<file path="src/rtl/clk_tick_gen.sv">
// clk_tick_gen: multi-channel clock-enable generator.
// Each channel counts cycles up to a run-time programmable divide value and
// emits a one-cycle tick plus a 50 % square wave, all in the clk domain.
// A new divide value is staged in a per-channel shadow register and only
// reaches the active ratio at a wrap or a synchronous clear, so a running
// period is never cut short or overrun.
module clk_tick_gen #(
  parameter int                CLK_HZ   = 50_000_000,
  parameter int                NCH      = 4,
  parameter int                DIV_W    = 26,
  parameter logic [DIV_W-1:0]  DIV_INIT = DIV_W'(CLK_HZ - 1),
  parameter int                SEL_W    = (NCH > 1) ? $clog2(NCH) : 1
) (
  input  logic             clk,
  input  logic             RESETn,
  input  logic [NCH-1:0]   ch_en,
  input  logic [NCH-1:0]   sync_clr,
  input  logic             div_wr,
  input  logic [SEL_W-1:0] div_sel,
  input  logic [DIV_W-1:0] div_val,
  output logic [NCH-1:0]   tick_out,
  output logic [NCH-1:0]   sq_out,
  output logic [NCH-1:0]   pend
);

  // Per-channel state
  logic [NCH-1:0][DIV_W-1:0] cnt_q, cnt_d;
  logic [NCH-1:0][DIV_W-1:0] act_q, act_d;
  logic [NCH-1:0][DIV_W-1:0] shd_q, shd_d;
  logic [NCH-1:0]            pend_q, pend_d;
  logic [NCH-1:0]            tick_q, tick_d;
  logic [NCH-1:0]            sq_q, sq_d;

  // Decoded per-channel events
  logic                      sel_ok_s;
  logic [NCH-1:0]            wr_hit_s;
  logic [NCH-1:0]            wrap_s;
  logic [NCH-1:0]            apply_s;

  // Decode the divide-value write strobe; out-of-range indices hit nothing
  always_comb begin
    sel_ok_s = ({1'b0, div_sel} < (SEL_W + 1)'(NCH));
    wr_hit_s = '0;
    for (int i = 0; i < NCH; i++) begin
      if (div_wr && sel_ok_s && (div_sel == SEL_W'(i))) begin
        wr_hit_s[i] = 1'b1;
      end else begin
        wr_hit_s[i] = 1'b0;
      end
    end
  end

  // Detect wraps and the points where a pending shadow may be applied
  always_comb begin
    wrap_s  = '0;
    apply_s = '0;
    for (int i = 0; i < NCH; i++) begin
      wrap_s[i]  = ch_en[i] && (cnt_q[i] == act_q[i]);
      apply_s[i] = sync_clr[i] || wrap_s[i];
    end
  end

  // Next-state for counters, outputs, shadow and pending flags
  always_comb begin
    cnt_d  = cnt_q;
    act_d  = act_q;
    shd_d  = shd_q;
    pend_d = pend_q;
    tick_d = '0;
    sq_d   = sq_q;
    for (int i = 0; i < NCH; i++) begin
      // counter / output update, clear has highest priority
      if (sync_clr[i]) begin
        cnt_d[i]  = '0;
        tick_d[i] = 1'b0;
        sq_d[i]   = 1'b0;
      end else if (!ch_en[i]) begin
        cnt_d[i]  = cnt_q[i];
        tick_d[i] = 1'b0;
        sq_d[i]   = sq_q[i];
      end else if (wrap_s[i]) begin
        cnt_d[i]  = '0;
        tick_d[i] = 1'b1;
        sq_d[i]   = ~sq_q[i];
      end else begin
        cnt_d[i]  = cnt_q[i] + DIV_W'(1);
        tick_d[i] = 1'b0;
        sq_d[i]   = sq_q[i];
      end

      // a wrap or clear uses the shadow that was pending before this edge
      if (apply_s[i] && pend_q[i]) begin
        act_d[i] = shd_q[i];
      end else begin
        act_d[i] = act_q[i];
      end

      // a write in the same cycle stays pending for the following wrap/clear
      if (wr_hit_s[i]) begin
        shd_d[i]  = div_val;
        pend_d[i] = 1'b1;
      end else if (apply_s[i]) begin
        shd_d[i]  = shd_q[i];
        pend_d[i] = 1'b0;
      end else begin
        shd_d[i]  = shd_q[i];
        pend_d[i] = pend_q[i];
      end
    end
  end

  // State registers with asynchronous active-low reset
  always_ff @(posedge clk or negedge RESETn) begin
    if (!RESETn) begin
      cnt_q  <= '0;
      act_q  <= {NCH{DIV_INIT}};
      shd_q  <= {NCH{DIV_INIT}};
      pend_q <= '0;
      tick_q <= '0;
      sq_q   <= '0;
    end else begin
      cnt_q  <= cnt_d;
      act_q  <= act_d;
      shd_q  <= shd_d;
      pend_q <= pend_d;
      tick_q <= tick_d;
      sq_q   <= sq_d;
    end
  end

  assign tick_out = tick_q;
  assign sq_out   = sq_q;
  assign pend     = pend_q;

endmodule

</file>
<file path="config.mk">
export PLATFORM = ihp-sg13g2
export DESIGN_NAME = clk_tick_gen
export DESIGN_NICKNAME = d
export VERILOG_FILES = /design/src/rtl/clk_tick_gen.sv
export SDC_FILE = /design/constraint.sdc
export NUM_CORES = 1
export LEC_CHECK = 0
export ABC_AREA = 0
export BUFFER_PORTS_ARGS = -buffer_cell sg13g2_buf_2
export CAP_MARGIN = 20
export CORE_MARGIN = 20
export CORE_UTILIZATION = 55
export CTS_CLUSTER_DIAMETER = 60
export DETAILED_ROUTE_END_ITERATION = 8
export PLACE_DENSITY = 0.8
export SETUP_SLACK_MARGIN = 0.2
export SLEW_MARGIN = 20
export SYNTH_ARGS = -nofsm -noshare
export SYNTH_HDL_FRONTEND = slang
export SYNTH_SLANG_ARGS = --single-unit
</file>
<file path="constraint.sdc">
create_clock -name clk -period 3.8 [get_ports clk]
set_clock_uncertainty 0.05 [all_clocks]
set_input_delay 0.76 -clock clk [delete_from_list [all_inputs] [get_ports clk]]
set_output_delay 0.76 -clock clk [all_outputs]
set_load 0.01 [all_outputs]
</file>
Word level (Yosys, flattened, before mapping)
Cells that the tools add are included.
Widths: inputs -> output; s select.

storage, ports and cells
  register bits after elaboration = 324
  output and inout port bits = 12

cells by class
  add/subtract/negate cells = 4
  eq/ne operators = 7
  multiplexer cells = 48
  bitwise gates (word level) = 4
  reductions and logical operators = 33

operators by type and width
  operator               number
  $mux 26                12
  $add 26x1->26 const B  4
  $eq 26x26->1           4
  $mux 1                 36
  $reduce_bool 2->1      12
  $logic_and 1x1->1      12
  $reduce_and 2->1       4
  $eq 2x2->1 const B     2
  $logic_or 1x1->1       4
  $not 1->1              4
  $eq 2x1->1 const B     1
  $logic_not 2->1        1

Depth between registers and ports, before layout
Gate-level depths: netlist of the first run.

  depth after elaboration = 5
  depth in mapped cells = 10
  gate-level depth less buffers = 6

Least setup slack after synthesis of the first run
Ideal clock, no wire load.

  path type = input -> register
  from = input ch_en[3]
  to = register act_q[100] (netlist bit)
  data arrival time = 1,751 ps
  required time = 3,632 ps
  setup slack = 1,881 ps
  cell stages on the path = 8
  path buffers = 3
  path through = buf_1 nand4_1 nor4_1 and4_1 o21ai_1 buf_4 buf_4 mux2_1

between the ends
  cells in the longest elaborated chain, start to end = 3

RTL lines
  element               line  text
  from (decl)           16    input logic [NCH-1:0] ch_en,
  $logic_and 1x1->1     58    wrap_s[i] = ch_en[i] && (cnt_q[i] == act_q[i]);
  $logic_or 1x1->1      59    apply_s[i] = sync_clr[i] || wrap_s[i];
  $logic_and 1x1->1     92    if (apply_s[i] && pend_q[i]) begin
  to (signal assigned)  116   act_q <= {NCH{DIV_INIT}};
  to (signal assigned)  123   act_q <= act_d;
  to (decl)             28    logic [NCH-1:0][DIV_W-1:0] act_q, act_d;

No other way between the ends.
A chain may end at the register's enable or synchronous reset.

Worst setup path in the final report of the first run
  from = input ch_en[0]
  to = register act_q[12] (netlist bit)

Same word-level chain as after synthesis.

==> summary.md, run 1 <==
| Metric | Value |
|---|---|
| Max transition margin | `84.3%` |
| Startpoint Class | `primary input` |
| Antenna Nets Post-Route | `0` |
| Vias in the first global route | `10300` |
| Fin Setup TNS | `0 ns` |
| Worst setup startpoint | `ch_en[0]` |
| Arrival time worst endpoint | `2.22 ns` |
| Reg2Reg Setup Slack | `1.74 ns` |
| Initial drt markers | `527` |
| Synth unique cells | `34` |
| Grt ovf | `0` |
| Setup ws final | `1.73 ns` |
| Mapped Nets | `1371` |
| CP Max Fanout | `8` |
| WS Path Type | `in -> reg` |
| R2r startpoint | `cnt_q[0]$_DFFE_PN0P_` |
| Core Region | `48900 µm²` |
| Fin. max-slew vios | `0` |
| # H-tree levels | `3` |
| DIE AREA | `69500 µm²` |
| Die W | `264 µm` |
| Num CTS Buffers | `52` |
| Hold_ws | `0.231 ns` |
| HP Class | `reg -> reg` |
| Final hold vios | `0` |
| FMAX | `0.484 GHz` |
| Pin count of the biggest net entering global routing | `9` |
| Post-cts resize count | `0` |
| First drt pass iteration count | `4` |
| Via count | `9949` |
| Clock Root Buffer | `buf_8` |
| Setup crit end | `act_q[12]$_DFFE_PN1P_` |
| Final wirelength | `45.9 mm` |
| Final min period | `2.07 ns` |
| RSZ-0062 raised after global routing | `false` |
| Die Ht | `264 µm` |
| Sequential Area | `15900 µm²` |
| #FFs+latches synth | `324` |
| Tap cells | `0` |
| Finished Core Util | `61.6%` |
| Port bufs | `50` |
| Post-placement setup slack | `1.43 ns` |
| Crit path required time | `3.95 ns` |
| Clock sink count | `324` |
| Fillers | `2250` |
| Status | `finished clean` |
| HPWL Detailed | `34.5 mm` |
| Sequential-to-total area share from yosys stat | `57.7%` |
| Overall Power | `0.00950 W` |
| Yosys warnings | `1` |
| Post-CTS Setup Repair Bufs | `0` |
| Syn_area_per_cell | `20.6 µm²` |
| VDD IR max | `5.44 mV` |
| TritonCTS clock tree | `done` |
| Max cap viols | `0` |
| Worst reg-to-reg path cell count | `8` |
| Site Rows | `58` |
| Critical Path End Type | `flop` |
| Final setup vio count | `0` |
| # hold bufs at CTS | `0` |
| CTS clk-pin slew, worst paths | `0.03 ns` |
| WL/cell | `31.2 µm` |
| Max-fanout violation count | `0` |
| Routed vias/inst | `6.76` |
| Initial antenna violation count | `0` |
| Share of layout cells above drive strength 1 | `8.23%` |
| Clock buffer depth | `3` |
| Total GRT Usage | `8.73%` |
| Gate Count Post-Synth | `1332` |
| Total Nets Final | `1498` |
| Actual slew at the worst max-slew pin | `0.394 ns` |
| Period utilization | `54.4%` |
| Synthesis-to-finish area growth | `9.74%` |
| DRC violation count after routing | `0` |
| Area of the multi-input gates | `10400 µm²` |
| Diodes inserted | `0` |
| Power Dens Cells | `315 nW/µm²` |
| Initial Util | `56.2%` |
| Worst skew pair latency | `0.32 ns` |
| Post-synthesis cell area | `27500 µm²` |
| Final RePlAce weighted congestion | `0.485` |
| R2r endpoint | `act_q[12]$_DFFE_PN1P_` |
| Leak | `1390 nW` |
| IO Pins | `51` |
| First-pass GRT wire length | `71.4 mm` |
[logic make-up (layout without fill, tap and decap cells)]
kind of cell / count (synthesis) / in the layout / synth area share (%)
AND/OR/NAND/NOR: 466 / 466 / 15.2
multiplexers: 136 / 136 / 8.98
AO/OA/AOI/OAI: 105 / 105 / 3.56
buffers and inverters: 110 / 249 / 4.46
XOR/XNOR: 191 / 191 / 10.1
flip-flops: 324 / 324 / 57.7
[synth_stat cells, drive strengths merged]
cell | instances | area [µm²]
dfrbpq | 324 | 15900
mux2 | 136 | 2470
nand2 | 132 | 965
xor2 | 121 | 1760
nor2 | 118 | 856
buf | 89 | 1110
o21ai | 88 | 798
xnor2 | 70 | 1020
nand4 | 67 | 729
nand3 | 40 | 363
nor4 | 28 | 359
inv | 21 | 114
nor3 | 14 | 134
and4 | 12 | 174
or2 | 12 | 109
a21oi | 10 | 90.7
nand2b | 9 | 81.6
and3 | 7 | 88.9
and2 | 6 | 54.4
nand3b | 6 | 76.2
nor2b | 6 | 54.4
a21o | 5 | 65.3
or4 | 5 | 72.6
or3 | 4 | 50.8
a221oi | 1 | 14.5
a22oi | 1 | 10.8
[critical path, stage by stage]
cell,delay [ns]
buf_2,0.10
nand4_1,0.10
or4_1,0.19
o21ai_1,0.30
nand2_2,0.20
buf_1,0.19
buf_1,0.20
mux2_1,0.17
[state kept, by name, indices dropped and copies added, names as in the netlist]
signal,count
shd_q,104
cnt_q,104
pend,4
tick_out,4
sq_out,4
act_q,104
[layout make-up]
cell class                 count  area share (%)
sequential                   324            52.6
multi-input combinational    898            34.4
clock buffer                  59            8.22
timing repair buffer         162            4.20
inverter                      21           0.379
clock inverter                 7           0.144
[power breakdown]
part           internal [W]  switching, W
clock network       0.00208       0.00101
registers           0.00535      0.000283
logic              0.000416      0.000356
total               0.00785       0.00165
[placed cells by master (no fill, tap or decap), types with 67 or more instances in the layout]
cell type / n
buf_1: 112
dfrbpq_1: 324
nor2_1: 118
mux2_1: 136
nand4_1: 67
xnor2_1: 70
xor2_1: 121
o21ai_1: 88
nand2_1: 130
[per-layer routing]
metal | vias to the layer above | share of wire [%] | GRT usage, % | routed length, µm
Metal1 | 5060 | - | - | -
Metal2 | 4646 | 53 | 22.1 | 24400
Metal3 | 240 | 44 | 13.7 | 20100
Metal4 | 3 | 3.2 | 0.0501 | 1450
Metal5 | - | 0.022 | 0 | 10
[worst min-delay path by stage]
stage	from	end	slack [ns]	depth (start not counted)
after floorplan	shd_q[0]$_DFFE_PN1P_	shd_q[0]$_DFFE_PN1P_	0.21	2
after global placement	shd_q[27]$_DFFE_PN1P_	shd_q[27]$_DFFE_PN1P_	0.22	2
after detailed placement	shd_q[97]$_DFFE_PN1P_	shd_q[97]$_DFFE_PN1P_	0.23	2
after CTS	shd_q[97]$_DFFE_PN1P_	shd_q[97]$_DFFE_PN1P_	0.23	2
after global routing	shd_q[40]$_DFFE_PN1P_	shd_q[40]$_DFFE_PN1P_	0.25	2
final	shd_q[97]$_DFFE_PN1P_	shd_q[97]$_DFFE_PN1P_	0.23	2
[metrics by stage]
| stage | cells | cell area [µm²] |
|---|---|---|
| 2_1_floorplan | 1332 | 27500 |
| 3_3_place_gp | 1405 | 27600 |
| 6_report | 1471 | 30200 |
| 5_1_grt | 1471 | 30200 |
| 3_5_place_dp | 1405 | 27600 |
| 4_1_cts | 1471 | 30200 |
(Power assumes the default switching activity.)
==> run 2: changes to the inputs <==
--- a/config.mk
+++ b/config.mk
@@ -12,7 +12,7 @@
 export CORE_UTILIZATION = 55
 export CTS_CLUSTER_DIAMETER = 60
 export DETAILED_ROUTE_END_ITERATION = 8
-export PLACE_DENSITY = 0.8
+export PLACE_DENSITY = 0.83
 export SETUP_SLACK_MARGIN = 0.2
 export SLEW_MARGIN = 20
 export SYNTH_ARGS = -nofsm -noshare
==> constraint.sdc (replaced) <==
create_clock -name clk -period 1.8 [get_ports clk]
set_clock_uncertainty 0.05 [all_clocks]
set_input_delay 0.36 -clock clk [delete_from_list [all_inputs] [get_ports clk]]
set_output_delay 0.36 -clock clk [all_outputs]
set_load 0.01 [all_outputs]
==> summary.md, run 2 (synthesis gave the netlist of run 1 again) <==
| Metric | Value |
|---|---|
| Final hold vios | `0` |
| TritonCTS clock tree | `done` |
| Fin. max-slew vios | `0` |
| Final wirelength | `50.7 mm` |
| Fin Setup TNS | `0 ns` |
| Power Dens Cells | `646 nW/µm²` |
| Clk pwr share | `31.6%` |
| Clock Root Buffer | `buf_8` |
| Routed vias/inst | `6.93` |
| Fillers | `2153` |
| Max-fanout violation count | `0` |
| Overall Power | `0.0202 W` |
| CTS clk-pin slew, worst paths | `0.03 ns` |
| WS Path Type | `reg -> reg` |
| Switching Share | `18.0%` |
| Port bufs | `50` |
| DRC violation count after routing | `0` |
| Final setup vio count | `0` |
| Critical Path End Type | `flop` |
| Final RePlAce weighted congestion | `0.484` |
| P_sw | `0.00362 W` |
| HP Class | `in -> reg` |
| HPWL Detailed | `35.4 mm` |
| Actual slew at the worst max-slew pin | `0.392 ns` |
| Sequential Power Share | `59.1%` |
| Final min period | `1.63 ns` |
| Total Nets Final | `1586` |
| Period utilization | `90.5%` |
| Min-delay src | `sync_clr[3]` |
| Status | `finished clean` |
| Vias in the first global route | `10600` |
| Clock sink count | `324` |
| Arrival time worst endpoint | `1.77 ns` |
| Synthesis-to-finish area growth | `13.5%` |
| Grt ovf | `0` |
| Tap cells | `0` |
| Biggest registers after layout | `act_q: 104 flops, cnt_q: 104 flops, shd_q: 104 flops` |
| Max transition margin | `84.4%` |
| Commonest non-fill, non-tap cell in the layout | `dfrbpq_1` |
| Die Ht | `264 µm` |
| Pin count of the biggest net entering global routing | `9` |
| CP peak stage delay | `0.23 ns` |
| DIE AREA | `69500 µm²` |
| Initial antenna violation count | `0` |
| First drt pass iteration count | `4` |
| Worst skew pair latency | `0.32 ns` |
| Num CTS Buffers | `51` |
| Internal power contribution | `0.0165 W` |
| Critical path's slowest cell | `dfrbpq_1` |
| RSZ-0062 raised after global routing | `true` |
| Worst setup startpoint | `cnt_q[75]$_DFFE_PN0P_` |
| # H-tree levels | `3` |
| First-pass GRT wire length | `75.9 mm` |
| Total GRT Usage | `9.28%` |
| Share of layout cells above drive strength 1 | `13.9%` |
| Crit path required time | `1.94 ns` |
| R2r startpoint | `cnt_q[75]$_DFFE_PN0P_` |
| Leak | `1360 nW` |
| Initial Util | `56.2%` |
| WL/cell | `32.5 µm` |
| Startpoint Class | `flop` |
| Die W | `264 µm` |
| Clock buffer depth | `3` |
| Via count | `10800` |
| FMAX | `0.614 GHz` |
| Core Region | `48900 µm²` |
| Commonest cells after routing, fill and taps aside | `dfrbpq_1 (298), buf_1 (141), mux2_1 (136), nand2_1 (129), xor2_1 (121)` |
| CP Max Fanout | `4` |
| Combinational cell fraction of total power | `9.3%` |
| VDD IR max | `18.2 mV` |
| Max cap viols | `0` |
| Crit path cell chain | `xor2_1, nand4_1, nor4_2, a21o_1, nand2_2, buf_4, buf_1, mux2_1` |
| Diodes inserted | `0` |
| # hold bufs at CTS | `0` |
| IO Pins | `51` |
| Finished Core Util | `63.8%` |
| Antenna Nets Post-Route | `0` |
| Initial drt markers | `670` |
| Site Rows | `58` |
[run 2: changes by cell type in the layout (fill, tap and decap cells not counted), moves of 2 or more]
| cell | before | now |
|---|---|---|
| buf_4 | 0 | 16 |
| dfrbpq_2 | 0 | 26 |
| buf_8 | 9 | 18 |
| buf_16 | 50 | 48 |
| nor3_2 | 1 | 4 |
| nor4_2 | 5 | 11 |
| nor4_1 | 23 | 17 |
| inv_1 | 25 | 27 |
| buf_2 | 50 | 85 |
| nor3_1 | 13 | 10 |
| buf_1 | 112 | 141 |
| dfrbpq_1 | 324 | 298 |
[run 2: power by group through the flow]
stage                     clock network, W  logic (W)  registers (W)
after floorplan                          0    0.00124         0.0117
after global placement                   0    0.00158         0.0120
after detailed placement                 0    0.00165         0.0120
after CTS                          0.00638    0.00170         0.0119
after global routing               0.00662    0.00201         0.0120
final                              0.00637    0.00187         0.0119
[run 2: what timing repair did]
action,in CTS,in global routing
gates resized for setup,6,57
setup buffers,13,41
pin swaps,5,51
setup endpoints to repair,109,178
[run 2: worst max-delay path, delay by kind of cell, from the launching register on]
| kind | cells | cell delay, ns |
|---|---|---|
| buffers and inverters | 2 | 0.20 |
| DFF | 1 | 0.23 |
| xor gates and xnor gates | 1 | 0.17 |
| AOI/OAI and AO/OA | 1 | 0.18 |
| and+or+nand+nor | 3 | 0.51 |
| muxes | 1 | 0.15 |
[run 2: path summary, 6_finish.rpt]
check / end / slack, ns / depth (start not counted)
setup / recovery: act_q[57]$_DFFE_PN1P_ / 0.17 / 8
hold / removal: cnt_q[78]$_DFFE_PN0P_ / 0.15 / 2
setup reg to reg: act_q[57]$_DFFE_PN1P_ / 0.17 / 8
hold reg to reg: shd_q[17]$_DFFE_PN1P_ / 0.23 / 2
max in group asynchronous: cnt_q[7]$_DFFE_PN0P_ / 0.86 / 4
min in group asynchronous: act_q[66]$_DFFE_PN1P_ / 0.38 / 2
[run 2: through the flow]
step	cell area [µm²]	instances	setup WS [ns]	hold WS [ns]
after floorplan	27500	1332	0.281	0.212
after global placement	28100	1440	0.0887	0.221
after detailed placement	28100	1440	0.0298	0.225
after CTS	30700	1519	0.194	0.126
after global routing	31200	1560	0.123	0.116
final	31200	1560	0.171	0.154
[run 2: cell type report]
class                           count  area [µm²]  share of cell area (%)
Sequential cell                   324       15900                    51.0
Timing Repair Buffer              251        2240                    7.18
Multi-Input combinational cell    898       10500                    33.6
Inverter                           21         114                   0.366
Clock buffer                       57        2390                    7.66
Clock inverter                      9        54.4                   0.174
[run 2: layer usage]
| layer | vias up | wire length (µm) | GRT usage [%] |
|---|---|---|---|
| Metal5 | - | 8 | 0 |
| Metal4 | 2 | 2760 | 0.219 |
| Metal3 | 448 | 20700 | 13.5 |
| Metal2 | 5085 | 27300 | 24.6 |
| Metal1 | 5273 | - | - |
